`config.mk`:
```
export PLATFORM = ihp-sg13g2
export DESIGN_NAME = mult_share_arbiter_flat
export DESIGN_NICKNAME = d
export VERILOG_FILES = /design/src/rtl/mult_share_arbiter_if.sv /design/src/rtl/mult_share_arbiter.sv /design/src/flat_wrapper.sv
export SDC_FILE = /design/constraint.sdc
export NUM_CORES = 1
export LEC_CHECK = 0
export ABC_CLOCK_PERIOD_IN_PS = 3900
export BUFFER_PORTS_ARGS = -buffer_cell sg13g2_buf_2
export CORE_MARGIN = 20
export CORE_UTILIZATION = 45
export CTS_CLUSTER_DIAMETER = 80
export CTS_CLUSTER_SIZE = 7
export DETAILED_ROUTE_END_ITERATION = 7
export GPL_TIMING_DRIVEN = 0
export MAX_ROUTING_LAYER = Metal4
export PLACE_DENSITY_LB_ADDON = 0.05
export RECOVER_POWER = 25
export SYNTH_ARGS = -nofsm -noshare
export SYNTH_HDL_FRONTEND = slang
export SYNTH_SLANG_ARGS = --single-unit
```
`constraint.sdc`:
```
create_clock -name clk -period 3.9 [get_ports clk]
set_input_delay 0.39 -clock clk [delete_from_list [all_inputs] [get_ports clk]]
set_output_delay 0.39 -clock clk [all_outputs]
set_load 0.005 [all_outputs]
```
`src/rtl/mult_share_arbiter_if.sv`:
```
// mult_share_arbiter_if: request/result bundle between the client engines and
// the shared multiplier.
//   req_valid  [NUM_REQ]        per-requester operand valid
//   req_ready  [NUM_REQ]        per-requester accept, one-hot or zero
//   req_a      [NUM_REQ*WIDTH]  flattened operand A, requester i at [i*WIDTH +: WIDTH]
//   req_b      [NUM_REQ*WIDTH]  flattened operand B, same packing
//   res_valid                   product valid
//   res_ready                   consumer accepts the product
//   res_p      [WIDTH]          product, (a*b) mod 2^WIDTH
//   res_id     [ID_W]           index of the requester owning res_p
// Modports: master = client/consumer side, slave = arbiter side.
interface mult_share_arbiter_if #(
    parameter int unsigned NUM_REQ = 4,
    parameter int unsigned WIDTH   = 16
);
    localparam int unsigned ID_W = $clog2(NUM_REQ);

    logic [NUM_REQ-1:0]       req_valid;
    logic [NUM_REQ-1:0]       req_ready;
    logic [NUM_REQ*WIDTH-1:0] req_a;
    logic [NUM_REQ*WIDTH-1:0] req_b;
    logic                     res_valid;
    logic                     res_ready;
    logic [WIDTH-1:0]         res_p;
    logic [ID_W-1:0]          res_id;

    modport master (
        output req_valid,
        output req_a,
        output req_b,
        input  req_ready,
        input  res_valid,
        input  res_p,
        input  res_id,
        output res_ready
    );

    modport slave (
        input  req_valid,
        input  req_a,
        input  req_b,
        output req_ready,
        output res_valid,
        output res_p,
        output res_id,
        input  res_ready
    );
endinterface

```
`src/rtl/mult_share_arbiter.sv`:
```
// mult_share_arbiter: round-robin scheduler time-sharing one registered
// WIDTH x WIDTH multiply stage among NUM_REQ requesters. One operand pair is
// accepted per cycle; the truncated product is registered together with the
// owning requester index.
// Ports:
//   clk           sole clock, rising edge
//   rst_n         asynchronous active-low reset
//   bus           mult_share_arbiter_if.slave (request and result handshakes)
//   stat_accepts  [32] accept counter      (only with MULT_SHARE_STATS_EN)
//   stat_stalls   [32] blocked-cycle count (only with MULT_SHARE_STATS_EN)
// Optional feature macro: MULT_SHARE_STATS_EN.
module mult_share_arbiter #(
    parameter int unsigned NUM_REQ = 4,
    parameter int unsigned WIDTH   = 16
) (
    input  logic                clk,
    input  logic                rst_n,
    mult_share_arbiter_if.slave bus
`ifdef MULT_SHARE_STATS_EN
    ,
    output logic [31:0]         stat_accepts,
    output logic [31:0]         stat_stalls
`endif
);
    localparam int unsigned ID_W = $clog2(NUM_REQ);

    logic              res_valid_q;
    logic [WIDTH-1:0]  res_p_q;
    logic [ID_W-1:0]   res_id_q;
    logic [ID_W-1:0]   last_q;

    logic [WIDTH-1:0]  a_arr [NUM_REQ];
    logic [WIDTH-1:0]  b_arr [NUM_REQ];

    logic              slot_free;
    logic              grant_found;
    logic [ID_W-1:0]   grant_idx;
    logic [ID_W-1:0]   scan_idx;
    logic [WIDTH-1:0]  a_sel;
    logic [WIDTH-1:0]  b_sel;
    logic [WIDTH-1:0]  prod;
    logic              accept;
    logic [NUM_REQ-1:0] req_ready_d;

    // Unpack the flattened operand buses once so the scan can index by requester.
    for (genvar gi = 0; gi < NUM_REQ; gi++) begin : g_unpack
        assign a_arr[gi] = bus.req_a[gi*WIDTH +: WIDTH];
        assign b_arr[gi] = bus.req_b[gi*WIDTH +: WIDTH];
    end

    assign slot_free = !res_valid_q || bus.res_ready;

    // Scan upward from last+1, wrapping; the first valid requester wins.
    always_comb begin
        grant_found = 1'b0;
        grant_idx   = '0;
        scan_idx    = '0;
        a_sel       = '0;
        b_sel       = '0;
        for (int unsigned k = 1; k <= NUM_REQ; k++) begin
            scan_idx = ID_W'((32'(last_q) + k) % NUM_REQ);
            if (!grant_found && bus.req_valid[scan_idx]) begin
                grant_found = 1'b1;
                grant_idx   = scan_idx;
                a_sel       = a_arr[scan_idx];
                b_sel       = b_arr[scan_idx];
            end
        end
    end

    // rst_n gates the grant so req_ready stays zero throughout reset.
    assign accept = rst_n && slot_free && grant_found;

    // Product is taken in WIDTH-bit context, so overflow bits fall away.
    assign prod = a_sel * b_sel;

    always_comb begin
        req_ready_d = '0;
        if (accept) begin
            req_ready_d[grant_idx] = 1'b1;
        end
    end

    assign bus.req_ready = req_ready_d;
    assign bus.res_valid = res_valid_q;
    assign bus.res_p     = res_p_q;
    assign bus.res_id    = res_id_q;

    always_ff @(posedge clk or negedge rst_n) begin
        if (!rst_n) begin
            res_valid_q <= 1'b0;
            res_p_q     <= '0;
            res_id_q    <= '0;
            last_q      <= ID_W'(NUM_REQ - 1);
        end else begin
            if (accept) begin
                // Covers the simultaneous drain+accept case: no bubble.
                res_valid_q <= 1'b1;
                res_p_q     <= prod;
                res_id_q    <= grant_idx;
                last_q      <= grant_idx;
            end else if (bus.res_ready) begin
                res_valid_q <= 1'b0;
            end
        end
    end

`ifdef MULT_SHARE_STATS_EN
    logic [31:0] stat_accepts_q;
    logic [31:0] stat_stalls_q;

    always_ff @(posedge clk or negedge rst_n) begin
        if (!rst_n) begin
            stat_accepts_q <= '0;
            stat_stalls_q  <= '0;
        end else begin
            if (accept) begin
                stat_accepts_q <= stat_accepts_q + 32'd1;
            end else if (|bus.req_valid) begin
                stat_stalls_q <= stat_stalls_q + 32'd1;
            end
        end
    end

    assign stat_accepts = stat_accepts_q;
    assign stat_stalls  = stat_stalls_q;
`endif

endmodule

```
`src/flat_wrapper.sv`:
```
// flat-port wrapper written by rule: the top's interface ports become plain ports
module mult_share_arbiter_flat 
#(
    parameter int unsigned NUM_REQ = 4,
    parameter int unsigned WIDTH   = 16
)
  (clk, rst_n, bus_req_valid, bus_req_a, bus_req_b, bus_req_ready, bus_res_valid, bus_res_p, bus_res_id, bus_res_ready);
  mult_share_arbiter_if #(.NUM_REQ(NUM_REQ), .WIDTH(WIDTH)) bus_i ();
  input  logic clk;
  input  logic rst_n;
  input wire logic [$bits(bus_i.req_valid)-1:0] bus_req_valid;
  input wire logic [$bits(bus_i.req_a)-1:0] bus_req_a;
  input wire logic [$bits(bus_i.req_b)-1:0] bus_req_b;
  output wire logic [$bits(bus_i.req_ready)-1:0] bus_req_ready;
  output wire logic [$bits(bus_i.res_valid)-1:0] bus_res_valid;
  output wire logic [$bits(bus_i.res_p)-1:0] bus_res_p;
  output wire logic [$bits(bus_i.res_id)-1:0] bus_res_id;
  input wire logic [$bits(bus_i.res_ready)-1:0] bus_res_ready;
  assign bus_i.req_valid = bus_req_valid;
  assign bus_i.req_a = bus_req_a;
  assign bus_i.req_b = bus_req_b;
  assign bus_req_ready = bus_i.req_ready;
  assign bus_res_valid = bus_i.res_valid;
  assign bus_res_p = bus_i.res_p;
  assign bus_res_id = bus_i.res_id;
  assign bus_i.res_ready = bus_res_ready;
  mult_share_arbiter #(.NUM_REQ(NUM_REQ), .WIDTH(WIDTH)) u_core (.clk(clk), .rst_n(rst_n), .bus(bus_i));
endmodule
```
== Word-level counts from Yosys, hierarchy flattened ==
Index checks and enable logic that the tools add are counted.

* $mul: 1
* Add/subtract/negate cells: 4
* Reduce and logical (&&, ||, !) cells: 12
* Magnitude comparators: 10
* Mux-type cells: 53
* Bitwise gates (word level): 4

{| class="wikitable"
|+ Operator list
! operator !! number
|-
| $mux 16 || 24
|-
| $bmux 16 s2 || 8
|-
| $mul 16x16->16 || 1
|-
| $lt 2x3->1 const B || 5
|-
| $ge 3x3->1 const B || 4
|-
| $not 2->3 || 4
|-
| $mux 1 || 11
|-
| $bmux 1 s2 || 4
|-
| $mux 2 || 4
|-
| $logic_and 1x1->1 || 6
|-
| $add 2x1->2 const B || 2
|-
| $add 2x2->2 const B || 2
|-
| $logic_not 1->1 || 4
|-
| $mux 4 || 1
|-
| $demux 1 s2 || 1
|-
| $ge 2x1->1 const B || 1
|-
| $reduce_bool 2->1 || 1
|-
| $logic_or 1x1->1 || 1
|}

* Word-level logic and storage cells: 88
* Flip-flop bits (word level): 21
* Input bits: 135
* Output and inout port bits: 23

== Logic depth before layout (Yosys ltp) ==
Gate-level depths: netlist of run 1.

* Word-level depth: 18
* Depth in mapped cells: 34
* Mapped depth without buffers: 22

== Worst setup path after synthesis of run 1 ==
No wires, ideal clock.

* Path kind: input to register
* Start: in bus_req_valid[1]
* End: reg u_core.res_p_q[15] (netlist: u_core.bus.res_p[15])
* Stages: 30
* Setup time: 0.127 ns
* Data arrival time: 3.609 ns
* Path slack: 0.164 ns
* Buffers on the path: 8
* Required time: 3.773 ns
* Cells stage by stage: buf_8 -> or2_1 -> buf_8 -> a21o_1 -> buf_4 -> nand2_1 -> buf_8 -> a221oi_1 -> buf_4 -> and2_1 -> buf_4 -> or3_1 -> a21o_1 -> buf_2 -> nand4_1 -> a221oi_1 -> a221oi_1 -> or4_1 -> buf_2 -> nor4_1 -> nor4_2 -> xnor2_1 -> a221oi_1 -> nor4_2 -> a21o_2 -> nor3_2 -> nor3_2 -> o21ai_1 -> xnor2_1 -> o21ai_1

* Longest elaborated chain between the ends: 13
* Elaborated cells between the ends (all ways): 28
* Those cells by class: mul: 1; mux: 20; reduce/logical: 7

{| class="wikitable"
|+ Ends and longest elaborated chain
! item !! line !! text
|-
| start, declared || flat_wrapper.sv:11 || <nowiki>input wire logic [$bits(bus_i.req_valid)-1:0] bus_req_valid;</nowiki>
|-
| $bmux 1 s2 || mult_share_arbiter.sv:62 || <nowiki>if (!grant_found && bus.req_valid[scan_idx]) begin</nowiki>
|-
| $mux 1 (not written as such) || mult_share_arbiter.sv:62 ||
|-
| $mux 1 || mult_share_arbiter.sv:62 ||
|-
| $logic_not 1->1 || mult_share_arbiter.sv:62 ||
|-
| $logic_and 1x1->1 || mult_share_arbiter.sv:62 ||
|-
| $mux 1 || mult_share_arbiter.sv:62 ||
|-
| $logic_not 1->1 || mult_share_arbiter.sv:62 ||
|-
| $logic_and 1x1->1 || mult_share_arbiter.sv:62 ||
|-
| $mux 1 || mult_share_arbiter.sv:62 ||
|-
| $logic_not 1->1 || mult_share_arbiter.sv:62 ||
|-
| $logic_and 1x1->1 || mult_share_arbiter.sv:62 ||
|-
| $mux 16 or $mux 1 (tied branches) || mult_share_arbiter.sv:62 ||
|-
| $mul 16x16->16 or $logic_and 1x1->1 (tied branches) || mult_share_arbiter.sv:75, mult_share_arbiter.sv:72 ||
|-
| end signal, assigned || mult_share_arbiter.sv:99 || <nowiki>res_p_q <= prod;</nowiki>
|-
| end, declared || mult_share_arbiter.sv:28 || <nowiki>logic [WIDTH-1:0] res_p_q;</nowiki>
|}

Parallel ways exist; a longest one is shown, timed or not. The select of a mux whose other input is x is not followed.
A chain may end at the register's enable or synchronous reset.

== Final worst setup path of run 1 ==
* Start: in bus_req_valid[3]
* End: reg u_core.res_p_q[15] (netlist: u_core.bus.res_p[15])

Same word-level chain as after synthesis.

==> flow_metrics.tcl, run 1 <==
set metrics [dict create \
    outcome "complete, but fails checks" \
    violations "negative setup slack" \
    drt_iter0_markers 1017 \
    crit_buf_inv 15 \
    antenna_left 0 \
    antenna_cells 0 \
    grt_pass1_wl_mm 87.0 \
    yosys-top-cells-area "xnor2_1 11%, nand2_1 7.9%, o21ai_1 7.4%" \
    dr.max_layer_used "Metal4" \
    reg2reg_from "u_core.last_q[0]" \
    netlist.area_leader.share 0.106 \
    wl_metal2_mm 27.4 \
    arrival_ns 4.36 \
    start_util 0.461 \
    fin_crit_ns 4.33 \
    drc_errors 0 \
    cts_buffers 5 \
    hold_class "register to register" \
    setup_slack_ns -0.434 \
    fin_crit_sh 1.11 \
    synth_cell_type_count 41 \
    cts_tree "built" \
    critPathLaunchType "input port" \
    fmax_ghz 0.231 \
    setup_tns_ns -1.63 \
    drv_cap 0 \
    htree_num_levels 2 \
    fp.dieH_um 237 \
    cp_max_fo 8 \
    crit_end "u_core.bus.res_p[15]" \
    startpoint "bus_req_valid[3]" \
    cpPeakStageDelay_ns 0.21 \
    seq_area_frac_synth 0.0590 \
    gp_congestion 0.694 \
    tightest_slew_ns 0.352 \
    netlist_instances 1550 \
    clk_latency_ns 0.15 \
    required_ns 3.93 \
    port_buffers 154 \
    hpwl_mm 49.1 \
    drive_gt1_frac 0.253 \
    clk_pin_slew_ns 0.03 \
    slew_headroom 0.860 \
    crit_path_frequent_cell "buf_8" \
    synth_ff_type "dfrbpq_1" \
    grt_max_degree 9 \
    fp-row-count 51 \
    cts_hold_buf 0 \
    rsz0062_at_grt "true" \
    via_per_inst 6.54 \
    core_area_um2 37800 \
    nets 2074 \
    antenna_found_initial 0 \
    yosysTopAreaCell "xnor2_1" \
    pre_cts_ws_ns -2.22 \
    clock-root-buffer "buf_8" \
    numClockSinks 21 \
    crit_type "input port to register" \
    grt_use_total 0.189 \
    route.vias.total 12695 \
    clock-skew-final_ns 0.00218 \
    drv_slew 0 \
    grt_overflow 0 \
    fanout_violations 0 \
    worst_r2r_endpoint "u_core.bus.res_p[15]" \
    cp_top_family "buffers and inverters" \
    syn_area_um2 17400 \
    dr_wl_metal4_mm 4.86 \
    r2r_cells 37 \
    endpoint_kind "register" \
    syn2layout_area_growth_pct 26.5 \
    syn_nets 1685 \
    r2r_setup_slack_ns -0.42 \
    route.metal3.wl_mm 27.0 \
    drt_wl_total_mm 59.3 \
    wl_per_cell_um 30.6 \
    finalHoldViolations 0 \
    grt_pass1_vias 12307 \
    slowest_stage "or4_1" \
    syn_area_per_cell_um2 11.2 \
    die_area_um2 56100 \
    worstSetupPathDepth 36 \
    clockBufferDepth 2 \
    firstDrtPassIters 5 \
    yosys_warnings 1 \
    nWellTaps 0 \
    die_w_um 237 \
    setup_viol 6 \
    ios 158 \
    yosys_register_bits 21 \
]
-- sequential cells by signal (all words and copies together) (netlist names) --
| register | flops |
|---|---|
| u_core.last_q | 2 |
| u_core.bus.res_id | 2 |
| u_core.bus.res_valid | 1 |
| u_core.bus.res_p | 16 |
-- per-layer routing --
metal,vias up,track usage
Metal1,6231,-
Metal2,5831,0.323
Metal3,633,0.226
Metal4,0,0.00806
Metal5,-,-
-- cell families (layout without fill, tap and decap cells) --
| logic type | after synthesis | in the layout | synth area share |
|---|---|---|---|
| buffers and inverters | 222 | 612 | 0.143 |
| and+or+nand+nor | 623 | 623 | 0.321 |
| DFF | 21 | 21 | 0.0590 |
| AOI/OAI and AO/OA | 463 | 463 | 0.283 |
| xor gates and xnor gates | 173 | 173 | 0.144 |
| muxes | 48 | 48 | 0.0500 |
-- tightest hold or removal path, stage by stage, from the launching register on --
cell and delay [ns]:
dfrbpq_1 0.17, nand2_1 0.04, o21ai_1 0.04
-- per-stage QoR --
step           cell area (µm²)  cells   util  hold slack, ns
6_report                 22100   1940  0.583           0.278
5_1_grt                  22100   1940  0.583           0.298
4_1_cts                  21100   1884  0.558           0.284
3_5_place_dp             19400   1779  0.512           0.276
3_3_place_gp             18800   1704  0.498           0.272
2_1_floorplan            17400   1550      -           0.270
-- synth_stat cells (9+ instances only) --
cell type and number:
buf_2 49, nor3_1 28, mux2_1 48, nand3b_1 9, a21o_1 49, and2_1 54, buf_4 42, nor2_1 106
a21oi_1 121, a22oi_1 71, and3_1 17, nor4_1 16, or4_1 10, nand2_1 190, buf_1 74, nand3_1 45
or2_1 26, xnor2_1 127, o21ai_1 142, dfrbpq_1 21, nand2b_1 24, nand4_1 19, nor2b_1 24, buf_8 32
xor2_1 46, or3_1 20, a221oi_1 70, inv_1 21
-- area by class of cell --
cell class / count / area (µm²)
clock buffer: 5 / 118
clock inverter: 3 / 16.3
multi-input combinational: 1307 / 14300
sequential: 21 / 1030
inverter: 25 / 151
timing repair buffer: 396 / 4040
buffer: 183 / 2400
fill: 2249 / 15800
-- cell usage in the layout, fill, tap and decap left out, types with 12 or more instances in the layout --
| master | count |
|---|---|
| a21o_1 | 46 |
| a21oi_1 | 106 |
| a21oi_2 | 22 |
| a221oi_1 | 70 |
| a22oi_1 | 71 |
| and2_1 | 53 |
| and3_1 | 16 |
| buf_1 | 205 |
| buf_2 | 236 |
| buf_4 | 70 |
| buf_8 | 64 |
| dfrbpq_1 | 19 |
| inv_1 | 24 |
| mux2_1 | 48 |
| nand2_1 | 179 |
| nand2_2 | 18 |
| nand2b_1 | 23 |
| nand3_1 | 45 |
| nand4_1 | 19 |
| nor2_1 | 98 |
| nor2_2 | 12 |
| nor2b_1 | 19 |
| nor3_1 | 19 |
| nor3_2 | 15 |
| nor4_2 | 17 |
| o21ai_1 | 142 |
| or2_1 | 26 |
| or3_1 | 20 |
| xnor2_1 | 127 |
| xor2_1 | 46 |
-- worst min-delay path by stage --
stage                              start              endpoint  depth (start not counted)
finish              u_core.bus.res_p[10]  u_core.bus.res_p[10]                          2
detailed placement  u_core.bus.res_p[11]  u_core.bus.res_p[11]                          2
floorplan            u_core.bus.res_p[7]   u_core.bus.res_p[7]                          2
global placement     u_core.bus.res_p[8]   u_core.bus.res_p[8]                          2
CTS                 u_core.bus.res_p[13]  u_core.bus.res_p[13]                          2
global route        u_core.bus.res_p[13]  u_core.bus.res_p[13]                          2
-- repair_timing --
action / in CTS / in global routing
setup buffers: 103 / 67
resized for setup: 181 / 76
pin swaps: 84 / 93
endpoints found under the setup margin: 21 / 8
Power of run 1 is not shown: default switching activity piles up to over one toggle a cycle in this logic, so the estimate is an artifact.
==> run 2: changes to the inputs <==
CORE_ASPECT_RATIO = 1.5   (was unset)
==> run 2 against run 1 <==
Net effect:
- the run still ends with negative setup slack unresolved
- cell area rose by 7.1%
- sequential cell count unchanged
- clock-buffer cell count unchanged
- clock skew hardly changed
- final cell count increased by 5.4%
- highest routed layer unchanged
- critical path type unchanged
- fmax is 2.5% higher
==> flow_metrics.tcl, run 2 (synthesis results as in run 1) <==
set metrics [dict create \
    fillCellCount 2193 \
    arrival_ns 4.26 \
    slowest_stage "or4_1" \
    via_per_inst 6.60 \
    required_ns 3.93 \
    die_area_um2 56400 \
    cpPeakStageDelay_ns 0.28 \
    fp.dieH_um 281 \
    cp_max_fo 5 \
    endpoint_kind "register" \
    start_util 0.457 \
    critPathLaunchType "input port" \
    antenna_found_initial 0 \
    cts_tree "built" \
    setup_tns_ns -0.875 \
    layout_common_cells "300 x buf_1, 235 x buf_2, 171 x nand2_1" \
    final_area_um2 23600 \
    violations "negative setup slack" \
    wl_metal2_mm 28.9 \
    cts_hold_buf 0 \
    drt_wl_total_mm 60.8 \
    crit_path_frequent_cell "o21ai_1" \
    core_area_um2 38200 \
    clockBufferDepth 2 \
    grt_overflow 0 \
    grt_pass1_wl_mm 87.9 \
    fanout_violations 0 \
    drv_cap 0 \
    grt_pass1_vias 12486 \
    drc_errors 0 \
    drive_gt1_frac 0.268 \
    dr_wl_metal4_mm 8.00 \
    route.vias.total 13506 \
    slew_headroom 0.824 \
    setup_viol 5 \
    antenna_left 0 \
    firstDrtPassIters 4 \
    syn2layout_area_growth_pct 35.5 \
    crit_type "input port to register" \
    placed_cell_area_um2 19400 \
    port_buffers 154 \
    nets 2179 \
    clk_latency_ns 0.14 \
    clock-skew-final_ns 0.00216 \
    finalHoldViolations 0 \
    fp-row-count 63 \
    drv_slew 0 \
    final_common_cell "buf_1" \
    ios 158 \
    htree_num_levels 2 \
    antenna_cells 0 \
    fin_crit_sh 1.08 \
    clk_pin_slew_ns 0.03 \
    die_w_um 201 \
    grt_max_degree 9 \
    fmax_ghz 0.236 \
    drt_iter0_markers 1118 \
    grt_use_total 0.189 \
    numPlacedInstances 1780 \
    setup_slack_ns -0.330 \
    largest_reg_flops 16 \
    rsz0062_at_grt "true" \
    nWellTaps 0 \
    dr.max_layer_used "Metal4" \
    wl_per_cell_um 29.7 \
    fin_crit_ns 4.23 \
    tightest_slew_ns 0.441 \
    final_cells 2045 \
    cts_buffers 5 \
    numClockSinks 21 \
    route.metal3.wl_mm 23.9 \
    clock-root-buffer "buf_8" \
    outcome "complete, but fails checks" \
    gp_congestion 0.737 \
    hpwl_mm 48.5 \
    hold_class "register to register" \
]
run 2: what timing repair did:
action | in CTS | in global routing
setup endpoints to repair | 22 | 9
resized for setup | 286 | 70
pin swaps | 171 | 153
setup buffers | 230 | 75
run 2: routing by layer:
layer,vias up,global-route usage
Metal5,-,-
Metal4,0,0.0313
Metal3,828,0.195
Metal2,6224,0.339
Metal1,6454,-
run 2: area by class of cell:
cell class	count	area, µm²	area share
Inverter	25	151	0.00637
Buffer	160	2390	0.101
Multi-Input combinational cell	1307	14500	0.612
Clock inverter	3	16.3	0.000691
Sequential cell	21	1030	0.0437
Clock buffer	5	118	0.00499
Timing Repair Buffer	524	5450	0.231
run 2: per-stage QoR:
step	worst slack (ns)	util	hold slack, ns
after global routing	-0.513	0.619	0.295
after floorplan	0.164	-	0.270
final	-0.330	0.619	0.278
after detailed placement	-2.34	0.508	0.275
after global placement	-0.960	0.493	0.270
after CTS	-0.247	0.599	0.284
run 2: final timing paths:
check                           slack (ns)  cells past startpoint              endpoint                  from
worst min-delay path                  0.28                      2  u_core.bus.res_p[15]  u_core.bus.res_p[15]
worst max register to register       -0.31                     32  u_core.bus.res_p[15]      u_core.last_q[1]
min in group asynchronous             0.61                      2  u_core.bus.res_p[13]                 rst_n
max in group asynchronous             2.77                      4   u_core.bus.res_p[6]                 rst_n
worst min register to register        0.28                      2  u_core.bus.res_p[15]  u_core.bus.res_p[15]
worst max-delay path                 -0.33                     33  u_core.bus.res_p[15]      bus_req_valid[3]
run 2: worst max-delay path: cells and delay by family:
| family | cells | cell delay (ns) |
|---|---|---|
| AO/OA/AOI/OAI | 8 | 1.00 |
| AND/OR/NAND/NOR | 12 | 1.55 |
| XOR/XNOR | 2 | 0.28 |
| buffers and inverters | 11 | 1.04 |
Power of run 2 is left out for the same reason.
